File: src/rtl/genius_ctrl_if.sv
// Control/status bundle between the Genius sequencer and its datapath.
//   master : the sequencer -- drives R1, R2, E1..E4, SEL, state_o, won_o;
//            samples enter and the datapath status flags.
//   slave  : the datapath / top level -- the mirror image of master.
interface genius_ctrl_if;

  // User start/confirm request (synchronised, debounced)
  logic       enter;

  // Datapath status flags
  logic       end_FPGA;
  logic       end_User;
  logic       end_time;
  logic       win;
  logic       match;

  // Datapath control lines
  logic       R1;
  logic       R2;
  logic       E1;
  logic       E2;
  logic       E3;
  logic       E4;
  logic       SEL;

  // Debug / status
  logic [2:0] state_o;
  logic       won_o;

  modport master (
    input  enter, end_FPGA, end_User, end_time, win, match,
    output R1, R2, E1, E2, E3, E4, SEL, state_o, won_o
  );

  modport slave (
    output enter, end_FPGA, end_User, end_time, win, match,
    input  R1, R2, E1, E2, E3, E4, SEL, state_o, won_o
  );

endinterface

File: src/rtl/genius_ctrl.sv
// Moore sequencer for the Genius game datapath.
// Steps through INIT -> SETUP -> (SEQ -> PLAY -> CHECK -> NEXT)* -> RESULT
// and drives the datapath clear/enable lines from the state it is entering,
// so every control line is valid in the first cycle of its state.
//
// Ports:
//   CLOCK_50 : system clock, rising edge
//   R        : synchronous active-high reset
//   bus      : genius_ctrl_if.master
//              in : enter, end_FPGA, end_User, end_time, win, match
//              out: R1, R2, E1..E4, SEL, state_o, won_o
module genius_ctrl #(
  parameter int unsigned RESULT_HOLD = 50_000_000,
  parameter int unsigned CNT_W       = 26
) (
  input  logic          CLOCK_50,
  input  logic          R,
  genius_ctrl_if.master bus
);

  typedef enum logic [2:0] {
    INIT   = 3'b000,
    SETUP  = 3'b001,
    SEQ    = 3'b010,
    PLAY   = 3'b011,
    CHECK  = 3'b100,
    NEXT   = 3'b101,
    RESULT = 3'b110
  } state_t;

  localparam logic [CNT_W-1:0] HOLD_MAX = CNT_W'(RESULT_HOLD);

  state_t           state;
  state_t           state_nxt;
  logic             enter_q;
  logic             start_p;
  logic             hold_done;
  logic             won;
  logic             won_nxt;
  logic [CNT_W-1:0] hold_cnt;

  logic             r1;
  logic             r2;
  logic             e1;
  logic             e2;
  logic             e3;
  logic             e4;
  logic             sel;

  // Transition function of the game sequencer.
  function automatic state_t next_state(
    input state_t s,
    input logic   start,
    input logic   hold_ok,
    input logic   fpga_done,
    input logic   user_done,
    input logic   timeout,
    input logic   seq_match,
    input logic   last_round
  );
    state_t n;
    n = s;
    case (s)
      INIT:    n = SETUP;
      SETUP:   if (start) n = SEQ;
      SEQ:     if (fpga_done) n = PLAY;
      // A completed entry beats a timeout that lands in the same cycle.
      PLAY: begin
        if (user_done)    n = CHECK;
        else if (timeout) n = RESULT;
      end
      CHECK: begin
        if (seq_match && !last_round) n = NEXT;
        else                          n = RESULT;
      end
      NEXT:    n = SEQ;
      // Early starts are dropped so the result stays on screen long enough.
      RESULT:  if (start && hold_ok) n = INIT;
      default: n = INIT;
    endcase
    return n;
  endfunction

  // Win flag is captured when RESULT is entered from CHECK and held there.
  function automatic logic next_won(
    input state_t s,
    input state_t n,
    input logic   seq_match,
    input logic   last_round,
    input logic   won_cur
  );
    logic w;
    w = 1'b0;
    if (n == RESULT) begin
      if (s == RESULT)     w = won_cur;
      else if (s == CHECK) w = seq_match & last_round;
    end
    return w;
  endfunction

  // A held key produces one start pulse only.
  assign start_p   = bus.enter & ~enter_q;
  assign hold_done = (hold_cnt == HOLD_MAX);

  assign state_nxt = next_state(state, start_p, hold_done, bus.end_FPGA,
                                bus.end_User, bus.end_time, bus.match, bus.win);
  assign won_nxt   = next_won(state, state_nxt, bus.match, bus.win, won);

  // State, hold counter and registered Moore outputs decoded from next state.
  always_ff @(posedge CLOCK_50) begin
    if (R) begin
      state    <= INIT;
      enter_q  <= 1'b0;
      hold_cnt <= '0;
      won      <= 1'b0;
      r1       <= 1'b1;
      r2       <= 1'b1;
      e1       <= 1'b0;
      e2       <= 1'b0;
      e3       <= 1'b0;
      e4       <= 1'b0;
      sel      <= 1'b0;
    end else begin
      state   <= state_nxt;
      enter_q <= bus.enter;
      won     <= won_nxt;

      // Restart the hold on every entry to RESULT, saturate while there.
      if (state_nxt == RESULT && state != RESULT) begin
        hold_cnt <= '0;
      end else if (state == RESULT && !hold_done) begin
        hold_cnt <= hold_cnt + CNT_W'(1);
      end

      r1  <= (state_nxt == INIT);
      r2  <= (state_nxt == INIT) || (state_nxt == NEXT);
      e1  <= (state_nxt == SETUP);
      e2  <= (state_nxt == PLAY);
      e3  <= (state_nxt == SEQ);
      e4  <= (state_nxt == NEXT);
      sel <= (state_nxt == RESULT);
    end
  end

  assign bus.R1      = r1;
  assign bus.R2      = r2;
  assign bus.E1      = e1;
  assign bus.E2      = e2;
  assign bus.E3      = e3;
  assign bus.E4      = e4;
  assign bus.SEL     = sel;
  assign bus.state_o = state;
  assign bus.won_o   = won;

endmodule

File: src/flat_wrapper.sv
// flat-port wrapper written by rule: the top's interface ports become plain ports
module genius_ctrl_flat 
#(
  parameter int unsigned RESULT_HOLD = 50_000_000,
  parameter int unsigned CNT_W       = 26
)
  (CLOCK_50, R, bus_enter, bus_end_FPGA, bus_end_User, bus_end_time, bus_win, bus_match, bus_R1, bus_R2, bus_E1, bus_E2, bus_E3, bus_E4, bus_SEL, bus_state_o, bus_won_o);
  genius_ctrl_if bus_i ();
  input  logic CLOCK_50;
  input  logic R;
  input wire logic [$bits(bus_i.enter)-1:0] bus_enter;
  input wire logic [$bits(bus_i.end_FPGA)-1:0] bus_end_FPGA;
  input wire logic [$bits(bus_i.end_User)-1:0] bus_end_User;
  input wire logic [$bits(bus_i.end_time)-1:0] bus_end_time;
  input wire logic [$bits(bus_i.win)-1:0] bus_win;
  input wire logic [$bits(bus_i.match)-1:0] bus_match;
  output wire logic [$bits(bus_i.R1)-1:0] bus_R1;
  output wire logic [$bits(bus_i.R2)-1:0] bus_R2;
  output wire logic [$bits(bus_i.E1)-1:0] bus_E1;
  output wire logic [$bits(bus_i.E2)-1:0] bus_E2;
  output wire logic [$bits(bus_i.E3)-1:0] bus_E3;
  output wire logic [$bits(bus_i.E4)-1:0] bus_E4;
  output wire logic [$bits(bus_i.SEL)-1:0] bus_SEL;
  output wire logic [$bits(bus_i.state_o)-1:0] bus_state_o;
  output wire logic [$bits(bus_i.won_o)-1:0] bus_won_o;
  assign bus_i.enter = bus_enter;
  assign bus_i.end_FPGA = bus_end_FPGA;
  assign bus_i.end_User = bus_end_User;
  assign bus_i.end_time = bus_end_time;
  assign bus_i.win = bus_win;
  assign bus_i.match = bus_match;
  assign bus_R1 = bus_i.R1;
  assign bus_R2 = bus_i.R2;
  assign bus_E1 = bus_i.E1;
  assign bus_E2 = bus_i.E2;
  assign bus_E3 = bus_i.E3;
  assign bus_E4 = bus_i.E4;
  assign bus_SEL = bus_i.SEL;
  assign bus_state_o = bus_i.state_o;
  assign bus_won_o = bus_i.won_o;
  genius_ctrl #(.RESULT_HOLD(RESULT_HOLD), .CNT_W(CNT_W)) u_core (.CLOCK_50(CLOCK_50), .R(R), .bus(bus_i));
endmodule
File: config.mk
export PLATFORM = asap7
export DESIGN_NAME = genius_ctrl_flat
export DESIGN_NICKNAME = d
export VERILOG_FILES = /design/src/rtl/genius_ctrl_if.sv /design/src/rtl/genius_ctrl.sv /design/src/flat_wrapper.sv
export SDC_FILE = /design/constraint.sdc
export NUM_CORES = 1
export LEC_CHECK = 0
export ABC_CLOCK_PERIOD_IN_PS = 422
export BUFFER_PORTS_ARGS = -buffer_cell BUFx2_ASAP7_75t_R
export CELL_PAD_IN_SITES_DETAIL_PLACEMENT = 0
export CELL_PAD_IN_SITES_GLOBAL_PLACEMENT = 2
export CORE_ASPECT_RATIO = 0.8
export CORE_MARGIN = 3
export CORE_UTILIZATION = 39
export CORNER = TC
export DETAILED_ROUTE_END_ITERATION = 7
export PLACE_DENSITY_LB_ADDON = 0.1
export SETUP_SLACK_MARGIN = 2.0
export SLEW_MARGIN = 10
export SYNTH_ARGS = -nofsm -noshare
export SYNTH_HDL_FRONTEND = slang
export SYNTH_SLANG_ARGS = --single-unit
File: constraint.sdc
# times in ps, capacitances in fF
create_clock -name CLOCK_50 -period 422 [get_ports CLOCK_50]
set_clock_uncertainty 15 [all_clocks]
set_input_delay 84.4 -clock CLOCK_50 [delete_from_list [all_inputs] [get_ports CLOCK_50]]
set_output_delay 84.4 -clock CLOCK_50 [all_outputs]
set_load 2 [all_outputs]
* Word-level counts from Yosys, hierarchy flattened
Index checks and enable logic that the tools add are counted.
Storage, ports and cells: word-level logic and storage cells 48, bits in registers 38, output and inout bits 11
Cells by class: eq/ne operators 13, add/subtract/negate cells 1, bitwise operators 4, reduce and logical (&&, ||, !) cells 11, mux-type cells 8
Operators with widths (count):
- $add 26x1->26 const B | 1
- $eq 26x26->1 const B | 1
- $pmux 3 s7 | 1
- $eq 3x3->1 const B | 5
- $mux 3 | 5
- $eq 3x2->1 const B | 4
- $eq 3x1->1 const B | 2
- $logic_not 3->1 | 2
- $logic_and 1x1->1 | 4
- $reduce_or 2->1 | 2
- $ne 3x3->1 const B | 1
- $and 1x1->1 | 2
- $logic_not 1->1 | 2
- $mux 2 | 1
- $not 1->1 | 2
- $logic_or 1x1->1 | 1
- $mux 1 | 1

* Depth between registers and ports, before layout
Gate-level depths: netlist of the first run.
depth after elaboration 8, gate-level depth with buffers 8, mapped depth without buffers 6

* Worst setup path before layout of the first run
Ideal clock, no wire load.
kind reg-to-reg, start register u_core.hold_cnt[3], end register u_core.hold_cnt[23], cell stages (with the launch flop) 7, arrival time 325.1 ps, clock period less this slack 356.8 ps, path slack 65.2 ps, required time 390.2 ps, cell sequence DFFHQNx1 OR3x1 OR4x1 OR5x1 OR3x2 XOR2x2 AND2x2
Between the ends: word-level cells in the longest chain between the ends 7, elaborated cells between the ends (all ways) 10, classes of those cells 1 x add/sub; 2 x eq/ne; 2 x mux; 5 x reduce/logical
Ends and longest elaborated chain:
- from (decl) | RTL line genius_ctrl.sv:40 | logic [CNT_W-1:0] hold_cnt;
- from (signal assigned) | RTL line genius_ctrl.sv:132 | hold_cnt <= hold_cnt + CNT_W'(1);
- $eq 26x26->1 | RTL line genius_ctrl.sv:103 | assign hold_done = (hold_cnt == HOLD_MAX);
- $logic_and 1x1->1 | RTL line genius_ctrl.sv:78 | RESULT: if (start && hold_ok) n = INIT;
- $mux 3 | RTL line genius_ctrl.sv:78
- $pmux 3 s7 | RTL line genius_ctrl.sv:63 | case (s)
- $eq 3x3->1 | RTL line genius_ctrl.sv:129 | if (state_nxt == RESULT && state != RESULT) begin
- $logic_and 1x1->1 | RTL line genius_ctrl.sv:129
- $reduce_or 2->1 (no line)
Several ways; a longest one is shown, not always the timed one. A chain may end at the register's enable or synchronous reset.

* Worst setup path after layout of the first run
Same ends and word-level chain as after synthesis.

==> flow_summary.toml, run 1 <==
[routing]
wirelength_m2_um = 220
drtIter0Drc = 35
detailedRoute.firstPassIterationCount = 2
drcViolationCount = 0
top_layer_used_by_detailed_routing = "M5"
dr_wl_m3_um = 212
routed-wl-m4_um = 68
drt-vias-per-instance = 6.73
routed_antenna_nets = 0
detailed_route_wire_length_per_cell_um = 1.86
via_count_of_the_routed_design = 1885
total_routed_wirelength_um = 520

[sta]
rsz_0062_raised_after_global_routing = "false"
timing_max_transition_violations_final = 0
tns_ps = 0
hold_violations = 0
setup_viol_count_final = 0
period_minus_slack_ps = 382
fmax_mhz = 2620
final_min_period_over_clock_period_pct = 90.4
max_slew.worst_pin.slew_ps = 93.6
headroom_to_the_max_slew_limit_pct = 70.8

[cts]
cts.reportedPaths.clkPinSlew_ps = 39
numCtsBuffers = 5
post_cts.repair.setup_buffers = 0
clock_path_buffers = 2
cts_sinks = 38
post_cts_hold_buffer_count = 0
clock_tree.htree_level_count = 2
ctsRootBufferMaster = "BUFx2"
cts_tree = "done"
clkLatencyLatePin_ps = 56
cts.repair.resized = 0

[cells_and_area]
post_layout_instance_count_excluding_filler_cells = 280
antenna-diode-count = 0
final_common_cell = "DFFHQNx1"
finalNetCount = 235
layout-area-overhead-vs-synth_pct = 13.1
final_cell_mix = "DFFHQNx1 (38), INVx1 (23), BUFx2 (23), OR3x1 (21), AND3x1 (20)"
utilization_pct = 47.0
post_route_cells_drive_above_1_share_pct = 31.6

[yosys]
synthesis.instances = 208
postSynthRegisterBits = 38
main_combinational_cell_family_by_area_after_synthesis = "simple AND/OR/NAND/NOR gates"
synth.yosys.warnings = 1
postSynthNetCount = 216
share_of_synthesized_registers_carrying_an_async_set_or_reset_pct = 0
fraction_of_the_mapped_netlist_area_in_compound_gates_pct = 14.6
post-synth-top-area-fraction_pct = 40.9
mapped_cell_area_sq_um = 27.1
synth_unique_cells = 33
yosys.area.top_type = "DFFHQNx1"
adder_and_majority_cell_fraction_of_the_synthesized_area_pct = 0
yosys.area_share.simple_pct = 33.7
synth_ff_type = "DFFHQNx1"
synth.avg_cell_area_sq_um = 0.130
synthTopCellsByArea = "DFFHQNx1 (41%), OR3x1 (6.8%), AND3x1 (6.5%)"
yosysSeqAreaShare_pct = 40.9
synth_xor_area_share_pct = 4.73

[power_and_ir_drop]
switchingPower_mw = 0.0560
combinational_power_share_pct = 10.9
power.switching_fraction_pct = 23.6
worst_voltage_drop_across_the_vdd_grid_mv = 2.26
power.share.sequential_pct = 47.6
clkPwrFrac_pct = 41.5
cell_internal_pwr_mw = 0.182
cellLeakagePower_nw = 28.3
powerDensity_nw_per_um2 = 7750

[hold_path]
whs_path_depth = 2
hold_path.class = "input port to flop"

[worst_setup_path]
setup.reg_to_reg.worst_slack_ps = 40
cp-start-kind = "flop"
cp_data_arrival_time_ps = 411
timing.critical_path.fanout_max = 6
crit_path_end_kind = "flop"
critical_path.endpoint = "u_core.hold_cnt[23]$_SDFFE_PP0P_"
worst-endpoint-required_ps = 452
worstReg2RegEnd = "u_core.hold_cnt[23]$_SDFFE_PP0P_"
cell_count_of_the_worst_reg_to_reg_path = 6
worst-setup-path-type = "flop to flop"
critical_path.startpoint = "u_core.hold_cnt[3]$_SDFFE_PP0P_"
r2r_start = "u_core.hold_cnt[3]$_SDFFE_PP0P_"

[floorplanning]
i_o_pin_count = 19
initial_core_util_pct = 41.6
fp-row-count = 26
dieWidth_um = 15.3
die_area_sq_um = 206
die_y_um = 13.5
design.core.area_sq_um = 65.2

[global_route]
grt.total_usage_pct = 3.06
grt_max_degree = 27
wire_length_of_the_first_global_routing_pass_um = 819
grt-ovfl-total = 0
via_count_of_the_first_global_routing_pass = 1704

[outcome]
outcome = "finished, final reports clean"

[run]
cap_violations = 0

[placement]
buffer_ports.inserted = 18
gp_congestion = 0.562
hpwl_um = 408
dp_cells = 272
critical path, stage by stage (launching register included):
cell and delay [ps]:
DFFHQNx1 78, OR3x1 47, OR4x1 53, OR5x1 69, OR3x2 50, XOR2x2 37
AND2x2 19
final cells by class:
| type | count | area, sq um |
|---|---|---|
| fillers | 323 | 34.5 |
| well taps | 52 | 1.52 |
| multi-input cells | 140 | 14.4 |
| repair buffers | 18 | 1.31 |
| clock buffers | 7 | 1.24 |
| clock inverters | 1 | 0.0729 |
| inverters | 24 | 1.06 |
| flip-flops and latches | 38 | 11.1 |
logic make-up after synthesis:
| family | Yosys count |
|---|---|
| AND/OR/NAND/NOR | 97 |
| flip-flops | 38 |
| AO/OA/AOI/OAI | 35 |
| buffers and inverters | 30 |
| XOR/XNOR | 8 |
synth_stat cells, drive strengths merged, types with 3 or more instances:
library cell and number:
DFFHQN 38, INV 24, AND3 22, OR3 22, AND2 13, NAND2 12
OAI21 12, OR4 9, OA211 8, AO21 7, OR5 7, BUF 6
XOR2 5, NOR2 4, OA21 4, AND4 3, OR2 3, XNOR2 3
sequential cells by signal, summed over array words and instances, names as in the netlist:
signal	flops
u_core.enter_q	1
u_core.bus.E2	1
u_core.bus.R1	1
u_core.bus.E4	1
u_core.bus.SEL	1
u_core.bus.E1	1
u_core.bus.E3	1
u_core.bus.state_o	3
u_core.bus.R2	1
u_core.bus.won_o	1
u_core.hold_cnt	26
how the worst min path moves through the flow:
stage	start	end	slack, ps
final	bus_enter	u_core.enter_q$_SDFF_PP0_	29
after global routing	bus_enter	u_core.enter_q$_SDFF_PP0_	27
after CTS	bus_enter	u_core.enter_q$_SDFF_PP0_	29
after global placement	u_core.hold_cnt[22]$_SDFFE_PP0P_	u_core.hold_cnt[22]$_SDFFE_PP0P_	56
after detailed placement	u_core.hold_cnt[22]$_SDFFE_PP0P_	u_core.hold_cnt[22]$_SDFFE_PP0P_	56
after floorplan	u_core.hold_cnt[22]$_SDFFE_PP0P_	u_core.hold_cnt[22]$_SDFFE_PP0P_	53
power by group through the flow:
stage / clock network (mW) / registers, mW / logic (mW)
2_1_floorplan: 0 / 0.117 / 0.0222
3_3_place_gp: 0 / 0.118 / 0.0261
3_5_place_dp: 0 / 0.118 / 0.0261
4_1_cts: 0.0998 / 0.113 / 0.0262
5_1_grt: 0.103 / 0.113 / 0.0272
6_report: 0.0987 / 0.113 / 0.0258
metal layers:
metal / track usage (%) / vias up
M2: 7.52 / 979
M3: 4.82 / 115
M1: - / 768
M6: 0 / 0
M4: 1.66 / 23
M7: 0 / -
M5: 1.03 / 0
per-stage QoR:
step           hold slack [ps]  cell area [sq um]  power, mW  worst slack (ps)
5_1_grt                   26.8               30.7      0.243              28.5
4_1_cts                   29.2               30.7      0.239              40.3
3_3_place_gp              55.9               29.3      0.144              46.7
2_1_floorplan             53.0               27.1      0.139              65.2
6_report                  29.2               30.7      0.238              40.4
3_5_place_dp              55.6               29.3      0.144              42.9
No activity file was read; power rests on OpenSTA's default activity.
==> run 2: changes to the inputs <==
--- a/config.mk
+++ b/config.mk
@@ -5,7 +5,7 @@
 export SDC_FILE = /design/constraint.sdc
 export NUM_CORES = 1
 export LEC_CHECK = 0
-export ABC_CLOCK_PERIOD_IN_PS = 422
+export ABC_CLOCK_PERIOD_IN_PS = 390
 export BUFFER_PORTS_ARGS = -buffer_cell BUFx2_ASAP7_75t_R
 export CELL_PAD_IN_SITES_DETAIL_PLACEMENT = 0
 export CELL_PAD_IN_SITES_GLOBAL_PLACEMENT = 2
==> constraint.sdc (replaced) <==
# times in ps, capacitances in fF
create_clock -name CLOCK_50 -period 390 [get_ports CLOCK_50]
set_clock_uncertainty 15 [all_clocks]
set_input_delay 78 -clock CLOCK_50 [delete_from_list [all_inputs] [get_ports CLOCK_50]]
set_output_delay 78 -clock CLOCK_50 [all_outputs]
set_load 2 [all_outputs]
==> run 2 against run 1 <==
Worst setup slack worse by 28 ps. Worst hold slack got worse by 3.4 ps. Global-route usage is 0.22 points higher. Clock power fell by 40%. Sequential power rose by 8%. Sequential share of layout area down 0.22 points. Final area increased by 0.62%. Die area stayed put. Critical path depth unchanged. Non-clock buffer count up 9. Critical path type unchanged.
==> flow_summary.toml, run 2 (synthesis gave the netlist of run 1 again) <==
[sta]
fmax_mhz = 2650
rsz_0062_raised_after_global_routing = "false"
hold_violations = 0
setup_viol_count_final = 0
period_minus_slack_ps = 378
final_min_period_over_clock_period_pct = 96.9
final_critical_path_setup_slack_ps = 11.9
max_slew.worst_pin.slew_ps = 98.6
timing_max_transition_violations_final = 0
headroom_to_the_max_slew_limit_pct = 69.2
tns_ps = 0

[routing]
drtIter0Drc = 33
routed_antenna_nets = 0
drt-vias-per-instance = 6.81
via_count_of_the_routed_design = 1975
detailedRoute.firstPassIterationCount = 2
drcViolationCount = 0
total_routed_wirelength_um = 568
detailed_route_wire_length_per_cell_um = 1.96

[worst_setup_path]
timing.critical_path.fanout_max = 13
worst-endpoint-required_ps = 418
crit_path_cell_trace = "OR4x1, OR5x2, OR4x1, NAND2x1, AO21x1, OA211x2"
cp_slowest_stage_delay_ps = 73
cp_data_arrival_time_ps = 406
cp-start-kind = "flop"
worst_path_max_delay_cell = "DFFHQNx1"
cpMostUsedCell = "OR4x1"
crit_path_end_kind = "flop"
worst-setup-path-type = "flop to flop"

[cts]
clock_path_buffers = 2
post_cts_hold_buffer_count = 0
cts_sinks = 38
clock_tree.htree_level_count = 2
cts_tree = "done"
clkLatencyLatePin_ps = 54
ctsRootBufferMaster = "BUFx2"
cts.repair.resized = 0
cts.reportedPaths.clkPinSlew_ps = 36
post_cts.repair.setup_buffers = 0
numCtsBuffers = 5

[outcome]
outcome = "finished, final reports clean"

[floorplanning]
die_area_sq_um = 206
design.core.area_sq_um = 65.2
fp-row-count = 26
i_o_pin_count = 19
die_y_um = 13.5
dieWidth_um = 15.3
initial_core_util_pct = 41.6

[placement]
hpwl_um = 428
place_area_sq_um = 30.1
dpl_worst_slack_ps = 13.3
buffer_ports.inserted = 18
gp_congestion = 0.556

[global_route]
grt_max_degree = 27
grt-ovfl-total = 0
via_count_of_the_first_global_routing_pass = 1781
grt.total_usage_pct = 3.28
wire_length_of_the_first_global_routing_pass_um = 880

[cells_and_area]
register_with_the_most_flip_flops = "u_core.hold_cnt"
n_fill_cell = 348
final_cell_mix = "DFFHQNx1 (38), INVx1 (23), BUFx2 (23), OR3x1 (21), AND3x1 (20)"
largest_register_ff_count = 26
final_design_area_no_fill_sq_um = 30.9
final_common_cell = "DFFHQNx1"
antenna-diode-count = 0
post_route_cells_drive_above_1_share_pct = 34.0
utilization_pct = 47.3
layout-area-overhead-vs-synth_pct = 13.8
finalNetCount = 245

[power_and_ir_drop]
power.switching_fraction_pct = 28.0
cellLeakagePower_nw = 28.9
worst_voltage_drop_across_the_vdd_grid_mv = 1.45
clkPwrFrac_pct = 28.1
combinational_power_share_pct = 14.4
power.share.sequential_pct = 57.4
powerDensity_nw_per_um2 = 6860
switchingPower_mw = 0.0592
cell_internal_pwr_mw = 0.152

[hold_path]
hold_path.class = "input port to flop"

[run]
cap_violations = 0
-- run 2: worst paths after layout --
path	from	end	slack (ps)	cells past startpoint
max	u_core.hold_cnt[12]$_SDFFE_PP0P_	u_core.hold_cnt[5]$_SDFFE_PP0P_	12	6
min reg2reg	u_core.hold_cnt[22]$_SDFFE_PP0P_	u_core.hold_cnt[22]$_SDFFE_PP0P_	55	2
min	bus_enter	u_core.enter_q$_SDFF_PP0_	26	2
max reg2reg	u_core.hold_cnt[12]$_SDFFE_PP0P_	u_core.hold_cnt[5]$_SDFFE_PP0P_	12	6
-- run 2: stage by stage --
stage,total power [mW],hold slack (ps),std cells
2_1_floorplan,0.150,53.0,208
6_report,0.212,25.8,290
3_3_place_gp,0.157,54.9,281
5_1_grt,0.219,20.9,290
4_1_cts,0.212,24.2,289
3_5_place_dp,0.157,55.4,281
-- run 2: area by class of cell --
type	count	area (sq um)	share of cell area (%)
clock buffer	6	0.481	1.56
clock inverter	2	0.146	0.473
inverter	24	1.06	3.45
multi-input combinational	141	14.5	46.9
sequential	38	11.1	35.9
tap	52	1.52	4.91
timing repair buffer	27	2.10	6.81
-- run 2: per-layer routing --
layer  share of wire, %  wire (um)  global-route usage (%)
M2                   44        252                    7.79
M4                  8.5         48                    1.79
M7                    0          0                       0
M6                    0          0                       0
M5                  2.5         14                   0.839
M3                   45        253                    5.59
-- run 2: worst max-delay path, delay by kind of cell (launching register included) --
family,cells,cell delay (ps)
compound gates,2,95
flops,1,73
simple gates,4,182
-- run 2: power by group through the flow --
stage	clock network, mW	registers, mW	logic, mW
floorplan	0	0.126	0.0240
global placement	0	0.127	0.0299
detailed placement	0	0.127	0.0301
CTS	0.0604	0.121	0.0301
global route	0.0647	0.122	0.0322
finish	0.0595	0.122	0.0306
==> run 3: changes to the inputs <==
--- a/config.mk
+++ b/config.mk
@@ -10,11 +10,10 @@
 export CELL_PAD_IN_SITES_DETAIL_PLACEMENT = 0
 export CELL_PAD_IN_SITES_GLOBAL_PLACEMENT = 2
 export CORE_ASPECT_RATIO = 0.8
-export CORE_MARGIN = 3
 export CORE_UTILIZATION = 39
 export CORNER = TC
 export DETAILED_ROUTE_END_ITERATION = 7
-export PLACE_DENSITY_LB_ADDON = 0.1
+export PLACE_DENSITY = 0.88
 export SETUP_SLACK_MARGIN = 2.0
 export SLEW_MARGIN = 10
 export SYNTH_ARGS = -nofsm -noshare
==> run 3 against run 2 <==
Maximum frequency grew 0.68%. Non-clock buffer count shrank 1. Core utilization shrank 1.8 points. Largest cell class unchanged. Clock power is essentially flat. Sequential share of layout area is essentially flat. First-iteration DRC count grew 91%. Die area shrank 48%.
==> flow_summary.toml, run 3 (synthesis gave the netlist of run 1 again) <==
[worst_setup_path]
worst-endpoint-required_ps = 417
worstReg2RegEnd = "u_core.hold_cnt[4]$_SDFFE_PP0P_"
worst_path_max_delay_cell = "DFFHQNx1"
cp_slowest_stage_delay_ps = 73
worst-setup-path-type = "flop to flop"
cpMostUsedCell = "OR4x1"
cp.buffers_inverters = 0
crit_path_cell_trace = "OR4x1, OR5x1, OR4x1, NAND2x1, AO21x1, OA211x2"
setup.reg_to_reg.worst_slack_ps = 14
cell_count_of_the_worst_reg_to_reg_path = 6
timing.critical_path.max_delay_family = "simple AND/OR/NAND/NOR gates"
timing.critical_path.fanout_max = 13
r2r_start = "u_core.hold_cnt[20]$_SDFFE_PP0P_"
crit_path_end_kind = "flop"
cp-start-kind = "flop"
cp_data_arrival_time_ps = 403

[cts]
cts.repair.resized = 0
ctsRootBufferMaster = "BUFx2"
clkLatencyLatePin_ps = 55
cts.reportedPaths.clkPinSlew_ps = 36
cts_sinks = 38
clock_tree.htree_level_count = 2
clock_path_buffers = 2
post_cts_hold_buffer_count = 0
numCtsBuffers = 5
cts_tree = "done"
post_cts.repair.setup_buffers = 0

[sta]
rsz_0062_raised_after_global_routing = "false"
max_slew.worst_pin.slew_ps = 88.8
period_minus_slack_ps = 376
setup_viol_count_final = 0
timing_max_transition_violations_final = 0
tns_ps = 0
fmax_mhz = 2660
final_min_period_over_clock_period_pct = 96.3
hold_violations = 0
headroom_to_the_max_slew_limit_pct = 72.3
whs_ps = 25.2

[cells_and_area]
final_common_cell = "DFFHQNx1"
multi_input_comb_area_sq_um = 14.5
regArea_sq_um = 11.1
largest_register_ff_count = 26
layout-area-overhead-vs-synth_pct = 13.7
post_route_cells_drive_above_1_share_pct = 33.8
finalNetCount = 244
n_fill_cell = 348
utilization_pct = 45.5
register_with_the_most_flip_flops = "u_core.hold_cnt"
antenna-diode-count = 0
final_design_area_no_fill_sq_um = 30.8
final_cell_mix = "DFFHQNx1 (38), INVx1 (23), BUFx2 (23), OR3x1 (21), AND3x1 (20)"

[outcome]
outcome = "finished, final reports clean"

[routing]
routed_antenna_nets = 0
drcViolationCount = 0
via_count_of_the_routed_design = 1932
total_routed_wirelength_um = 492
drtIter0Drc = 63
detailed_route_wire_length_per_cell_um = 1.69
detailedRoute.firstPassIterationCount = 3
drt-vias-per-instance = 6.64

[floorplanning]
die_area_sq_um = 107
design.core.area_sq_um = 67.7
initial_core_util_pct = 40.0
die_y_um = 9.46
fp-row-count = 27
i_o_pin_count = 19
dieWidth_um = 11.3

[placement]
gp_congestion = 0.522
hpwl_um = 358
place_area_sq_um = 30.1
buffer_ports.inserted = 18

[power_and_ir_drop]
powerDensity_nw_per_um2 = 6860
cellLeakagePower_nw = 28.7
worst_voltage_drop_across_the_vdd_grid_mv = 1.56
power.total_mw = 0.211

[global_route]
wire_length_of_the_first_global_routing_pass_um = 765
grt.total_usage_pct = 5.73
grt-ovfl-total = 0
via_count_of_the_first_global_routing_pass = 1651
grt_max_degree = 27

[hold_path]
whs_path_depth = 2
timing.hold.worst.start = "bus_enter"
whs_endpoint = "u_core.enter_q$_SDFF_PP0_"
hold_path.class = "input port to flop"

[run]
cap_violations = 0
[run 3: routing by layer]
layer  wire (um)  part of all wire [%]  track usage [%]
M7             0                     0                0
M6             0                     0                0
M5            17                   3.5             2.36
M4            42                   8.5             2.04
M3           198                    40             8.60
M2           234                    48             15.4
[run 3: power breakdown]
part | total [mW] | switching (mW) | leakage (nW) | internal, mW
Clock | 0.0598 | 0.0400 | 0.631 | 0.0199
Sequential | 0.122 | 0.00221 | 8.36 | 0.120
Combinational | 0.0297 | 0.0167 | 19.7 | 0.0130
Total | 0.211 | 0.0589 | 28.7 | 0.152
[run 3: worst register-to-register path, stage by stage, from the launching register on]
cell and delay, ps:
DFFHQNx1 73, OR4x1 49, OR5x1 61, OR4x1 53
NAND2x1 22, AO21x1 55, OA211x2 38
[run 3: area by class of cell]
cell class	instances	share of cell area [%]
Sequential cell	38	36.0
Timing Repair Buffer	26	6.53
Clock buffer	6	1.56
Inverter	24	3.45
Tap cell	54	5.11
Multi-Input combinational cell	141	46.9
Clock inverter	2	0.473
[run 3: metrics by stage]
step	setup WS [ps]	std cells
after detailed placement	13.9	282
after global routing	4.10	291
after CTS	13.2	290
final	14.5	291
after global placement	17.4	282
after floorplan	33.2	208
[run 3: worst max path at each step]
| stage | from | endpoint | slack [ps] | cells after the start |
|---|---|---|---|---|
| 4_1_cts | u_core.hold_cnt[20]$_SDFFE_PP0P_ | u_core.hold_cnt[25]$_SDFFE_PP0P_ | 13 | 6 |
| 6_report | u_core.hold_cnt[20]$_SDFFE_PP0P_ | u_core.hold_cnt[4]$_SDFFE_PP0P_ | 14 | 6 |
| 3_3_place_gp | u_core.hold_cnt[20]$_SDFFE_PP0P_ | u_core.hold_cnt[25]$_SDFFE_PP0P_ | 17 | 6 |
| 3_5_place_dp | u_core.hold_cnt[20]$_SDFFE_PP0P_ | u_core.hold_cnt[22]$_SDFFE_PP0P_ | 14 | 6 |
| 2_1_floorplan | u_core.hold_cnt[3]$_SDFFE_PP0P_ | u_core.hold_cnt[23]$_SDFFE_PP0P_ | 33 | 6 |
| 5_1_grt | u_core.hold_cnt[20]$_SDFFE_PP0P_ | u_core.hold_cnt[4]$_SDFFE_PP0P_ | 4 | 6 |
